**src/rtl/dct_mac_sequencer.sv**
```systemverilog
// dct_mac_sequencer: steps a shared multiply-accumulate unit through one DCT
// row pass. For each output coefficient it issues TAPS accumulate cycles,
// waits out the MAC pipeline latency, captures the accumulator and offers it
// downstream on a valid/ready handshake.
//
// Ports:
//   clk, rst        clock; synchronous active-low reset
//   ena             global clock enable (low freezes all state)
//   start           begin a pass (accepted only when idle)
//   busy, done      pass in progress; one-cycle pulse after the last result
//   sample_sel      row-buffer sample index (current tap)
//   coef_sel        coefficient ROM address {out_idx, tap}
//   mac_clr, mac_en accumulator clear / accumulate strobes (combinational)
//   mac_result      accumulator output of the MAC unit
//   res_data/res_idx/res_valid/res_ready  result handshake
//   stall_cnt       (only with DCT_MAC_SEQ_STALL_CNT_EN) saturating count of
//                   enabled cycles spent with res_valid && !res_ready
//
// Optional feature macro: DCT_MAC_SEQ_STALL_CNT_EN
module dct_mac_sequencer #(
    parameter int unsigned TAPS    = 8,
    parameter int unsigned OUTS    = 8,
    parameter int unsigned IDX_W   = 3,
    parameter int unsigned MAC_LAT = 2,
    parameter int unsigned ACC_W   = 24
) (
    input  logic                 clk,
    input  logic                 rst,
    input  logic                 ena,
    input  logic                 start,
    output logic                 busy,
    output logic                 done,
    output logic [IDX_W-1:0]     sample_sel,
    output logic [2*IDX_W-1:0]   coef_sel,
    output logic                 mac_clr,
    output logic                 mac_en,
    input  logic [ACC_W-1:0]     mac_result,
    output logic [ACC_W-1:0]     res_data,
    output logic [IDX_W-1:0]     res_idx,
    output logic                 res_valid,
    input  logic                 res_ready
`ifdef DCT_MAC_SEQ_STALL_CNT_EN
    ,
    output logic [15:0]          stall_cnt
`endif
);

    localparam int unsigned LAT_W   = 3;
    localparam int unsigned STALL_W = 16;

    typedef enum logic [1:0] {IDLE, ACCUM, DRAIN, HOLD} state_e;

    state_e             state_q, state_d;
    logic [IDX_W-1:0]   tap_q, tap_d;
    logic [IDX_W-1:0]   out_idx_q, out_idx_d;
    logic [LAT_W-1:0]   lat_cnt_q, lat_cnt_d;
    logic [ACC_W-1:0]   res_data_q, res_data_d;
    logic [IDX_W-1:0]   res_idx_q, res_idx_d;
    logic               res_valid_q, res_valid_d;
    logic               done_q, done_d;
    logic               xfer;
`ifdef DCT_MAC_SEQ_STALL_CNT_EN
    logic [STALL_W-1:0] stall_cnt_q, stall_cnt_d;
`endif

    // State register; done is a pulse so it is refreshed every cycle, which
    // only ever clears it while ena is low (done_d needs ena to be set).
    always_ff @(posedge clk) begin
        if (!rst) begin
            state_q     <= IDLE;
            tap_q       <= '0;
            out_idx_q   <= '0;
            lat_cnt_q   <= '0;
            res_data_q  <= '0;
            res_idx_q   <= '0;
            res_valid_q <= 1'b0;
            done_q      <= 1'b0;
`ifdef DCT_MAC_SEQ_STALL_CNT_EN
            stall_cnt_q <= '0;
`endif
        end else begin
            done_q <= done_d;
            if (ena) begin
                state_q     <= state_d;
                tap_q       <= tap_d;
                out_idx_q   <= out_idx_d;
                lat_cnt_q   <= lat_cnt_d;
                res_data_q  <= res_data_d;
                res_idx_q   <= res_idx_d;
                res_valid_q <= res_valid_d;
`ifdef DCT_MAC_SEQ_STALL_CNT_EN
                stall_cnt_q <= stall_cnt_d;
`endif
            end
        end
    end

    // Next-state logic
    always_comb begin
        state_d     = state_q;
        tap_d       = tap_q;
        out_idx_d   = out_idx_q;
        lat_cnt_d   = lat_cnt_q;
        res_data_d  = res_data_q;
        res_idx_d   = res_idx_q;
        res_valid_d = res_valid_q;
        done_d      = 1'b0;
        xfer        = res_valid_q && res_ready && ena;
`ifdef DCT_MAC_SEQ_STALL_CNT_EN
        stall_cnt_d = stall_cnt_q;
        if (res_valid_q && !res_ready && (stall_cnt_q != '1)) begin
            stall_cnt_d = stall_cnt_q + STALL_W'(1);
        end
`endif
        case (state_q)
            IDLE: begin
                if (start) begin
                    state_d   = ACCUM;
                    tap_d     = '0;
                    out_idx_d = '0;
`ifdef DCT_MAC_SEQ_STALL_CNT_EN
                    stall_cnt_d = '0;
`endif
                end
            end
            ACCUM: begin
                // TAPS is a power of two, so the increment wraps to 0 by itself
                tap_d = tap_q + IDX_W'(1);
                if (tap_q == IDX_W'(TAPS - 1)) begin
                    state_d   = DRAIN;
                    lat_cnt_d = LAT_W'(MAC_LAT - 1);
                end
            end
            DRAIN: begin
                if (lat_cnt_q == '0) begin
                    res_data_d  = mac_result;
                    res_idx_d   = out_idx_q;
                    res_valid_d = 1'b1;
                    state_d     = HOLD;
                end else begin
                    lat_cnt_d = lat_cnt_q - LAT_W'(1);
                end
            end
            HOLD: begin
                if (xfer) begin
                    res_valid_d = 1'b0;
                    if (out_idx_q == IDX_W'(OUTS - 1)) begin
                        done_d  = 1'b1;
                        state_d = IDLE;
                    end else begin
                        out_idx_d = out_idx_q + IDX_W'(1);
                        state_d   = ACCUM;
                    end
                end
            end
            default: state_d = IDLE;
        endcase
    end

    // MAC strobes are gated by ena without a register stage
    assign mac_en     = (state_q == ACCUM) && ena;
    assign mac_clr    = mac_en && (tap_q == '0);
    assign busy       = (state_q != IDLE);
    assign done       = done_q;
    assign sample_sel = tap_q;
    assign coef_sel   = {out_idx_q, tap_q};
    assign res_data   = res_data_q;
    assign res_idx    = res_idx_q;
    assign res_valid  = res_valid_q;
`ifdef DCT_MAC_SEQ_STALL_CNT_EN
    assign stall_cnt  = stall_cnt_q;
`endif

endmodule

```
**config.mk**
```make
export PLATFORM = asap7
export DESIGN_NAME = dct_mac_sequencer
export DESIGN_NICKNAME = d
export VERILOG_FILES = /design/src/rtl/dct_mac_sequencer.sv
export SDC_FILE = /design/constraint.sdc
export NUM_CORES = 1
export LEC_CHECK = 0
export ABC_CLOCK_PERIOD_IN_PS = 201
export BUFFER_PORTS_ARGS = -buffer_cell BUFx3_ASAP7_75t_R
export CELL_PAD_IN_SITES_DETAIL_PLACEMENT = 0
export CELL_PAD_IN_SITES_GLOBAL_PLACEMENT = 1
export CORE_MARGIN = 1
export CORE_UTILIZATION = 39
export CORNER = BC
export DETAILED_ROUTE_END_ITERATION = 10
export PLACE_DENSITY_LB_ADDON = 0.1
export SLEW_MARGIN = 10
export SYNTH_ARGS = -nofsm -noshare
export SYNTH_HDL_FRONTEND = slang
export SYNTH_SLANG_ARGS = --single-unit
```
**constraint.sdc**
```tcl
# times in ps, capacitances in fF
create_clock -name clk -period 201 [get_ports clk]
set_input_delay 20.1 -clock clk [delete_from_list [all_inputs] [get_ports clk]]
set_output_delay 20.1 -clock clk [all_outputs]
set_load 5 [all_outputs]
```
**asap7_excerpts/config.mk**
```make
# Excerpt of asap7/config.mk
# The design's config.mk overrides what is set with ?=.
export DONT_USE_CELLS          = *x1p*_ASAP7* *xp*_ASAP7*
export DONT_USE_CELLS          += SDF* ICG*
export MIN_ROUTING_LAYER       ?= M2
export MIN_CLK_ROUTING_LAYER   ?= M4
export MAX_ROUTING_LAYER       ?= M7
```
**asap7_excerpts/tech.lef**
```lef
# Excerpt of asap7/lef/asap7_tech_1x_201209.lef
LAYER M2
  TYPE ROUTING ;
  DIRECTION HORIZONTAL ;
  WIDTH 0.018 ;
  PITCH 0.045 0.036 ;
END M2
LAYER M3
  TYPE ROUTING ;
  DIRECTION VERTICAL ;
  PITCH 0.036 ;
  WIDTH 0.018 ;
END M3
LAYER M4
  TYPE ROUTING ;
  DIRECTION HORIZONTAL ;
  PITCH 0.048 ;
  WIDTH 0.024 ;
END M4
LAYER M5
  TYPE ROUTING ;
  DIRECTION VERTICAL ;
  PITCH 0.048 ;
  WIDTH 0.024 ;
END M5
LAYER M6
  TYPE ROUTING ;
  DIRECTION HORIZONTAL ;
  PITCH 0.064 ;
  WIDTH 0.032 ;
END M6
LAYER M7
  TYPE ROUTING ;
  DIRECTION VERTICAL ;
  PITCH 0.064 ;
  WIDTH 0.032 ;
  TYPE ROUTING ;
  DIRECTION VERTICAL ;
END M7
# Excerpt of asap7/lef/asap7sc7p5t_28_R_1x_220121a.lef
SITE asap7sc7p5t
  CLASS CORE ;
  SIZE 0.054 BY 0.270 ;
END asap7sc7p5t
```
**asap7_excerpts/setRC.tcl**
```tcl
# Excerpt of asap7/setRC.tcl
# Resistance in kohm and capacitance in fF, per um of wire. Final timing uses extracted values instead.
set_layer_rc -layer M2 -resistance 4.62311E-02 -capacitance 1.84542E-01
set_layer_rc -layer M3 -resistance 3.63251E-02 -capacitance 1.53955E-01
set_layer_rc -layer M4 -resistance 2.03083E-02 -capacitance 1.89434E-01
set_layer_rc -layer M5 -resistance 1.93005E-02 -capacitance 1.71593E-01
set_layer_rc -layer M6 -resistance 1.18619E-02 -capacitance 1.76146E-01
set_layer_rc -layer M7 -resistance 1.25311E-02 -capacitance 1.47030E-01
set_wire_rc -signal -resistance 3.23151E-02 -capacitance 1.73323E-01
set_wire_rc -clock -resistance 5.13971E-02 -capacitance 1.44549E-01
```
**asap7_excerpts/cells.lib**
```liberty
/* Excerpt of the cell library that the flow read, with its values unchanged. Cells: for some kinds
   of gate, the type with the most total area after synthesis. Some cells of the worst setup path
   after synthesis are included. Delay tables are given for some arcs of that path. Units and
   nominal conditions, the same in each file, are given once. Other cells, attributes and tables are
   omitted. */
/* asap7/lib/NLDM/asap7sc7p5t_AO_RVT_FF_nldm_211120.lib.gz */
library (asap7sc7p5t_AO_RVT_FF_nldm_211120) {
  delay_model : table_lookup;
  capacitive_load_unit (1,ff);
  leakage_power_unit : "1pW";
  time_unit : "1ps";
  voltage_unit : "1V";
  nom_temperature : 0;
  nom_voltage : 0.77;
  operating_conditions (PVT_0P77V_0C) {
    process : 1;
    temperature : 0;
    voltage : 0.77;
  }
  cell (AO21x1_ASAP7_75t_R) {
    area : 0.08748;
    leakage_power () {
      value : 82.0151;
    }
    pin (Y) {
      direction : output;
      function : "(A1 * A2) + (B)";
      max_capacitance : 46.08;
    }
    pin (A1) {
      direction : input;
      capacitance : 0.620008;
    }
    pin (A2) {
      direction : input;
      capacitance : 0.634173;
    }
    pin (B) {
      direction : input;
      capacitance : 0.634463;
    }
  }
}
/* asap7/lib/NLDM/asap7sc7p5t_INVBUF_RVT_FF_nldm_220122.lib.gz */
library (asap7sc7p5t_INVBUF_RVT_FF_nldm_211120) {
  lu_table_template (delay_template_7x7_x1) {
    variable_1 : input_net_transition;
    variable_2 : total_output_net_capacitance;
  }
  cell (BUFx3_ASAP7_75t_R) {
    area : 0.08748;
    pin (Y) {
      direction : output;
      function : "A";
      max_capacitance : 92.16;
      timing () {
        related_pin : "A";
        timing_sense : positive_unate;
        timing_type : combinational;
        cell_rise (delay_template_7x7_x1) {
          index_1 ("5, 10, 20, 40, 80, 160, 320");
          index_2 ("1.44, 2.88, 5.76, 11.52, 23.04, 46.08, 92.16");
          values ( \
            "11.5991, 13.2707, 16.1685, 21.4832, 31.7658, 52.1587, 92.8633", \
            "13.1278, 14.7776, 17.6644, 22.9715, 33.2555, 53.6453, 94.3518", \
            "15.8255, 17.495, 20.3944, 25.6585, 35.9459, 56.3511, 97.0527", \
            "19.397, 21.1285, 24.0605, 29.4169, 39.6587, 60.0748, 100.767", \
            "24.01, 25.8579, 28.8689, 34.2457, 44.549, 64.9698, 105.804", \
            "29.7434, 31.8028, 35.0564, 40.4207, 50.6544, 71.1613, 111.883", \
            "36.184, 38.5544, 42.1955, 48.0169, 58.3653, 78.6883, 119.356" \
          );
        }
      }
    }
    pin (A) {
      direction : input;
      capacitance : 0.693513;
    }
  }
}
/* asap7/lib/NLDM/asap7sc7p5t_OA_RVT_FF_nldm_211120.lib.gz */
library (asap7sc7p5t_OA_RVT_FF_nldm_211120) {
  cell (OA211x2_ASAP7_75t_R) {
    area : 0.11664;
    leakage_power () {
      value : 109.87;
    }
    pin (Y) {
      direction : output;
      function : "(A1 * B * C) + (A2 * B * C)";
      max_capacitance : 92.16;
    }
    pin (A1) {
      direction : input;
      capacitance : 0.541166;
    }
    pin (A2) {
      direction : input;
      capacitance : 0.570419;
    }
    pin (B) {
      direction : input;
      capacitance : 0.437017;
    }
    pin (C) {
      direction : input;
      capacitance : 0.447261;
    }
  }
}
/* asap7/lib/NLDM/asap7sc7p5t_SIMPLE_RVT_FF_nldm_211120.lib.gz */
library (asap7sc7p5t_SIMPLE_RVT_FF_nldm_250407) {
  lu_table_template (delay_template_7x7) {
    variable_1 : input_net_transition;
    variable_2 : total_output_net_capacitance;
  }
  cell (XNOR2x2_ASAP7_75t_R) {
    area : 0.16038;
    pin (Y) {
      direction : output;
      function : "(A * B) + (!A * !B)";
      max_capacitance : 92.16;
      timing () {
        related_pin : "B";
        timing_sense : non_unate;
        timing_type : combinational;
        cell_rise (delay_template_7x7) {
          index_1 ("5, 10, 20, 40, 80, 160, 320");
          index_2 ("1.44, 2.88, 5.76, 11.52, 23.04, 46.08, 92.16");
          values ( \
            "20.2804, 22.5535, 26.6155, 34.3538, 49.5949, 79.9903, 140.713", \
            "21.748, 24.0141, 28.081, 35.8203, 51.0566, 81.4498, 142.173", \
            "24.3823, 26.647, 30.717, 38.4573, 53.7024, 84.1071, 144.818", \
            "27.984, 30.251, 34.3231, 42.0639, 57.2969, 87.6904, 148.423", \
            "33.1852, 35.4639, 39.5367, 47.2814, 62.5536, 92.9038, 153.617", \
            "40.6356, 42.9341, 47.0218, 54.7773, 70.0252, 100.459, 161.107", \
            "51.6216, 53.9281, 58.0407, 65.8239, 81.1063, 111.496, 172.279" \
          );
        }
      }
    }
    pin (A) {
      direction : input;
      capacitance : 1.08224;
    }
    pin (B) {
      direction : input;
      capacitance : 1.01434;
    }
  }
}
/* asap7/lib/NLDM/asap7sc7p5t_SEQ_RVT_FF_nldm_220123.lib */
library (asap7sc7p5t_SEQ_RVT_FF_nldm_220123) {
  cell (DFFHQNx1_ASAP7_75t_R) {
    area : 0.2916;
    leakage_power () {
      value : 150.698;
    }
    pin (QN) {
      direction : output;
      function : "IQN";
      max_capacitance : 46.08;
    }
    pin (CLK) {
      direction : input;
      capacitance : 0.52201;
    }
    pin (D) {
      direction : input;
      capacitance : 0.62135;
    }
    ff (IQN,IQNN) {
      clocked_on : "CLK";
      next_state : "!D";
    }
  }
}
```
Word-level counts from Yosys, hierarchy flattened
Index checks and enable logic that the tools add are counted.
Widths: inputs -> output; s select.
{"block": "totals", "reg_bits": 40, "latch_bits": 0, "mem_bits_rw": 0, "mem_bits_ro": 0, "out_inout_bits": 41, "n_memories": 0}
{"block": "op_classes", "add_sub_neg": 3, "multipliers": 0, "n_div": 0, "magnitude_cmp": 0, "n_eq_ne": 11, "n_shift": 0, "muxes": 18, "bitwise": 0, "reduce_logical": 19}
{"operator": "$pmux 3 s2", "count": 3}
{"operator": "$mux 3", "count": 5}
{"operator": "$ne 2x2->1 const B", "count": 6}
{"operator": "$reduce_and 5->1", "count": 2}
{"operator": "$reduce_bool 2->1", "count": 5}
{"operator": "$reduce_and 3->1", "count": 3}
{"operator": "$mux 2", "count": 4}
{"operator": "$pmux 2 s4", "count": 1}
{"operator": "$reduce_and 4->1", "count": 2}
{"operator": "$add 3x1->3 const B", "count": 2}
{"operator": "$eq 3x3->1 const B", "count": 2}
{"operator": "$logic_not 3->1", "count": 2}
{"operator": "$eq 2x2->1 const B", "count": 2}
{"operator": "$logic_and 1x1->1", "count": 4}
{"operator": "$mux 1", "count": 4}
{"operator": "$sub 3x1->3 const B", "count": 1}
{"operator": "$eq 2x1->1 const B", "count": 1}
{"operator": "$logic_not 2->1", "count": 1}
{"operator": "$pmux 1 s2", "count": 1}

Depth between registers and ports, before layout
{"block": "logic_depth", "ltp_word": 4, "ltp_mapped": 7, "ltp_nobuf": 5}

Worst setup path before layout
No wires, ideal clock.
{"block": "synth_path", "kind": "reg2reg", "startpoint": "reg state_q[1]", "endpoint": "reg out_idx_q[1]", "setup_time_ps": 15.0, "arrival_time_ps": 168.4, "setup_slack_ps": 17.6, "path_stages_with_launch": 7, "path_buffers": 1, "path_cell_list": "DFFHQNx1 -> BUFx3 -> NOR2x1 -> OAI21x1 -> AND5x1 -> XNOR2x2 -> AND2x2"}
{"block": "synth_via", "elab_chain_cells": 3, "elab_cells_between_ends": 8, "cone_classes": "eq/ne (4); mux (1); reduce/logical (3)"}
{"item": "from (decl)", "line": "53", "source": "state_e state_q, state_d;"}
{"item": "from (signal assigned)", "line": "84", "source": "state_q <= state_d;"}
{"item": "$eq 2x2->1 or $logic_not 2->1 (tied branches)", "line": "115", "source": "case (state_q)"}
{"item": "$ne 2x2->1 (no source line) or $reduce_bool 2->1 (tied branches)"}
{"item": "$reduce_and 5->1 (no source line)"}
{"item": "to (signal assigned)", "line": "86", "source": "out_idx_q <= out_idx_d;"}
{"item": "to (decl)", "line": "55", "source": "logic [IDX_W-1:0] out_idx_q, out_idx_d;"}
Several ways; a longest one is shown, not always the timed one.
A chain may end at the register's enable or synchronous reset.

Final worst setup path
{"block": "layout_path", "startpoint": "reg state_q[1]", "endpoint": "out mac_clr"}
{"block": "layout_via", "elab_chain_cells": 3}
{"item": "$eq 2x1->1", "line": "161", "source": "assign mac_en = (state_q == ACCUM) && ena;"}
{"item": "$logic_and 1x1->1", "line": "161"}
{"item": "$logic_and 1x1->1", "line": "162", "source": "assign mac_clr = mac_en && (tap_q == '0);"}
{"item": "to (decl)", "line": "35", "source": "output logic mac_clr,"}
No other way between the ends.

Use of the excerpt's cells after synthesis
{"cell": "DFFHQNx1", "count": 40, "total_area_um2": 11.664}
{"cell": "OA211x2", "count": 31, "total_area_um2": 3.616}
{"cell": "AO21x1", "count": 31, "total_area_um2": 2.712}
{"cell": "XNOR2x2", "count": 2, "total_area_um2": 0.321}
{"cell": "BUFx3", "count": 3, "total_area_um2": 0.262}
{"cell": "types not in the excerpt (19)", "count": 108, "total_area_um2": 8.048}
{"cell": "total", "count": 215, "total_area_um2": 26.623}

Worst setup path after synthesis, arc by arc
No wires, ideal clock.
{"block": "synth_launch", "kind": "reg2reg", "launch_clk_at_ps": 0.0}
{"cell": "DFFHQNx1", "pins": "CLK to QN", "edges": "rise to rise", "input_transition_ps": 0.0, "fanout": 5, "load_fF": 4.19, "arc_delay_ps": 45.1}
{"cell": "BUFx3", "pins": "A to Y", "edges": "rise to rise", "input_transition_ps": 33.2, "fanout": 10, "load_fF": 7.70, "arc_delay_ps": 24.6}
{"cell": "NOR2x1", "pins": "A to Y", "edges": "rise to fall", "input_transition_ps": 19.0, "fanout": 4, "load_fF": 3.23, "arc_delay_ps": 17.4}
{"cell": "OAI21x1", "pins": "B to Y", "edges": "fall to rise", "input_transition_ps": 22.0, "fanout": 3, "load_fF": 2.24, "arc_delay_ps": 11.2}
{"cell": "AND5x1", "pins": "D to Y", "edges": "rise to rise", "input_transition_ps": 22.7, "fanout": 2, "load_fF": 1.65, "arc_delay_ps": 33.9}
{"cell": "XNOR2x2", "pins": "B to Y", "edges": "rise to rise", "input_transition_ps": 18.2, "fanout": 1, "load_fF": 0.58, "arc_delay_ps": 22.5}
{"cell": "AND2x2", "pins": "B to Y", "edges": "rise to rise", "input_transition_ps": 6.7, "fanout": 1, "load_fF": 0.62, "arc_delay_ps": 13.6}
{"block": "synth_capture", "arrival_time_ps": 168.4, "t_required_ps": 186.0, "setup_slack_ps": 17.6}

==> impl_summary.log <==
INFO  metric synth_comb_area_leader = compound AO/OA/AOI/OAI gates
INFO  metric groute.usage.overall = 0.0659
INFO  metric area_growth_syn_to_layout = 37.3%
INFO  metric design.core.area = 66.5 µm²
INFO  metric cts.root.buffer_cell = BUFx2_ASAP7_75t_R
INFO  metric clk_transition_reported_paths = 29 ps
INFO  metric synth-seq-cells = 40
INFO  metric min-delay-start = start
INFO  metric synth_largest_area_cell = DFFHQNx1_ASAP7_75t_R
INFO  metric synth_compound_gate_area_share = 0.288
INFO  metric place_congestion = 0.513
INFO  metric mappedNetlistArea = 26.6 µm²
INFO  metric synth_fp_nets = 244
INFO  metric grt_setup_unrepaired = no
INFO  metric top_level_ports = 70
INFO  metric critical_path_class = reg2out
INFO  metric globalRouteOverflowTotal = 0
INFO  metric floorplan.rows = 30
INFO  metric 1st_pass_router_iterations = 2
INFO  metric drt_drc_violations_left = 0
INFO  metric leakage = 26.2 nW
INFO  metric cap_viol_max_count = 0
INFO  metric multiInputGateArea = 11.5 µm²
INFO  metric setup-tns-final = 0 ps
INFO  metric cts_tree = done
INFO  metric synthDominantCellAreaShare = 0.438
INFO  metric antenna_cells_inserted = 0
INFO  metric holdCritPathClass = in2reg
INFO  metric routed_via_density = 5.90
INFO  metric place.detailed.hpwl = 399 µm
INFO  metric slew_viol_final = 0
INFO  metric pwr_density_cell = 19400 nW/µm²
INFO  metric layout-drive-gt1-share = 0.520
INFO  metric max-vdd-ir-drop = 5790 µV
INFO  metric crit_path_max_fanout = 8
INFO  metric yosys.area_share.adder = 0
INFO  metric routed-via-count = 2161
INFO  metric arrival = 172 ps
INFO  metric synth_xor_area_frac = 0.0120
INFO  metric cts_max_path_buffers = 2
INFO  metric filler_cell_count = 400
INFO  metric timing.final.setup_violations = 0
INFO  metric avgSynthCellArea = 0.124 µm²
INFO  metric die-height = 10.3 µm
INFO  metric worstPathRequired = 181 ps
INFO  metric cts_htree_levels = 2
INFO  metric critical_path.startpoint_type = flop
INFO  metric clock_latency_on_the_worst_skew_pair = 40 ps
INFO  metric final_antenna_net_count = 0
INFO  metric num-nets-final = 334
INFO  metric hold_viol_final = 0
INFO  metric period_share = 0.956
INFO  metric tightestPinTransition = 60.3 ps
INFO  metric max_freq = 5200 MHz
INFO  metric seq_area_frac_synth = 0.438
INFO  metric grt_pass1_wl = 922 µm
INFO  metric synth-warning-count = 1
INFO  metric netlist_top_cells_area = DFFHQNx1_ASAP7_75t_R (44%), OA211x2_ASAP7_75t_R (14%), AO21x1_ASAP7_75t_R (10%)
INFO  metric grt_start_max_net_pins = 40
INFO  metric outcome = finished clean
INFO  metric worst_clock_skew = 3.42 ps
INFO  metric sequential_cell_area = 11.7 µm²
INFO  metric routed_wirelength = 570 µm
INFO  metric critical_path.endpoint_type = primary output
INFO  metric numCtsBuffers = 5
INFO  metric design_power_total = 709 µW
INFO  metric die_area = 105 µm²
INFO  metric drt-initial-drc-count = 32
INFO  metric r2r-start = state_q[0]
INFO  metric dieWidth = 10.3 µm
INFO  metric routedWlPerCell = 1.56 µm
INFO  metric timing.max_slew.rel_slack = 0.811
INFO  metric synthesis.instances = 215
INFO  metric tritoncts_sinks = 40
INFO  metric worstSetupStartpoint = state_q[1]
INFO  metric post-route-min-period = 192 ps
INFO  metric synth_simple_gate_area_share = 0.133
INFO  metric netlist-cell-type-count = 24
INFO  metric first_global_vias = 2102
INFO  metric floorplan.initialDensity = 0.400
INFO  metric io_buffer_count = 69
==> final cells by class <==
| type | count | share of cell area |
|---|---|---|
| inverter | 43 | 0.0527 |
| clock buffer | 7 | 0.0283 |
| multi-input combinational | 114 | 0.316 |
| timing repair buffer | 101 | 0.234 |
| sequential | 40 | 0.320 |
| clock inverter | 1 | 0.00199 |
| tap | 60 | 0.0479 |
==> kinds of logic (layout without fill, tap and decap cells) <==
| group | after synthesis | in the layout |
|---|---|---|
| buffers and inverters | 61 | 152 |
| AOI/OAI and AO/OA | 73 | 73 |
| DFF | 40 | 40 |
| and+or+nand+nor | 39 | 39 |
| xor gates and xnor gates | 2 | 2 |
==> worst paths after layout <==
check,slack (ps),cells after the start,endpoint
setup / recovery,9,4,mac_clr
hold / removal,8,3,sample_sel[2]
setup reg to reg,15,6,out_idx_q[1]
hold reg to reg,43,1,res_valid
==> through the flow <==
stage / hold slack, ps / utilization / cell area [µm²] / std cells / worst slack, ps
2_1_floorplan: 31.2 / - / 26.6 / 215 / 17.6
3_3_place_gp: 41.7 / 0.504 / 33.5 / 332 / 15.8
3_5_place_dp: 41.8 / 0.504 / 33.5 / 332 / 14.8
4_1_cts: 6.57 / 0.550 / 36.6 / 366 / 7.50
5_1_grt: 6.00 / 0.550 / 36.6 / 366 / 2.22
6_report: 8.22 / 0.550 / 36.6 / 366 / 8.87
==> layout by cell type (no fill, tap or decap), types with 3 or more instances in the layout <==
cell type	count
INVx1_ASAP7_75t_R	42
BUFx2_ASAP7_75t_R	29
OA21x2_ASAP7_75t_R	4
OR3x1_ASAP7_75t_R	4
BUFx3_ASAP7_75t_R	76
AO21x1_ASAP7_75t_R	31
OAI21x1_ASAP7_75t_R	3
OA211x2_ASAP7_75t_R	31
DFFHQNx1_ASAP7_75t_R	38
AND2x2_ASAP7_75t_R	6
NAND2x1_ASAP7_75t_R	9
AND3x1_ASAP7_75t_R	10
==> layer usage <==
metal | track usage | up-vias | routed length, µm
M5 | 0.0280 | 0 | 30
M4 | 0.0299 | 37 | 46
M2 | 0.140 | 1115 | 243
M6 | 0 | 0 | 0
M3 | 0.126 | 110 | 249
M1 | - | 899 | -
M7 | 0 | - | 0
==> sequential cells by signal, indices dropped and copies added (netlist names) <==
signal / count
res_idx: 3
state_q: 2
res_data: 24
res_valid: 1
out_idx_q: 3
lat_cnt_q: 3
done: 1
sample_sel: 3
==> critical path: stages (launching register included) <==
cell and delay, ps:
DFFHQNx2_ASAP7_75t_R 45, BUFx3_ASAP7_75t_R 20, AND3x1_ASAP7_75t_R 25, AND4x1_ASAP7_75t_R 23
BUFx3_ASAP7_75t_R 17
==> Yosys cell counts, drive strengths merged <==
| library cell | n |
|---|---|
| AND3 | 10 |
| NOR2 | 1 |
| OA211 | 31 |
| AND2 | 6 |
| OA21 | 4 |
| INV | 43 |
| NAND2 | 9 |
| OR4 | 2 |
| AO211 | 1 |
| AO32 | 1 |
| OR3 | 5 |
| AO21 | 31 |
| OAI21 | 3 |
| AND5 | 2 |
| AND4 | 2 |
| OR2 | 2 |
| BUF | 18 |
| DFFHQN | 40 |
| AOI21 | 2 |
| XNOR2 | 2 |
==> power by group <==
group / leakage, nW / switching (mW) / internal, mW
sequential: 6.66 / 0.00502 / 0.316
combinational: 18.6 / 0.0684 / 0.0744
clock: 0.951 / 0.108 / 0.137
total: 26.2 / 0.181 / 0.528
==> what timing repair did <==
item | in CTS | in global routing
endpoints found under the setup margin | 1 | 0
setup buffers | 2 | 0
hold buffers | 24 | 0
endpoints found under the hold margin | 24 | 0
resized for setup | 2 | 0
Note: power is estimated with default switching activity, not from simulation.
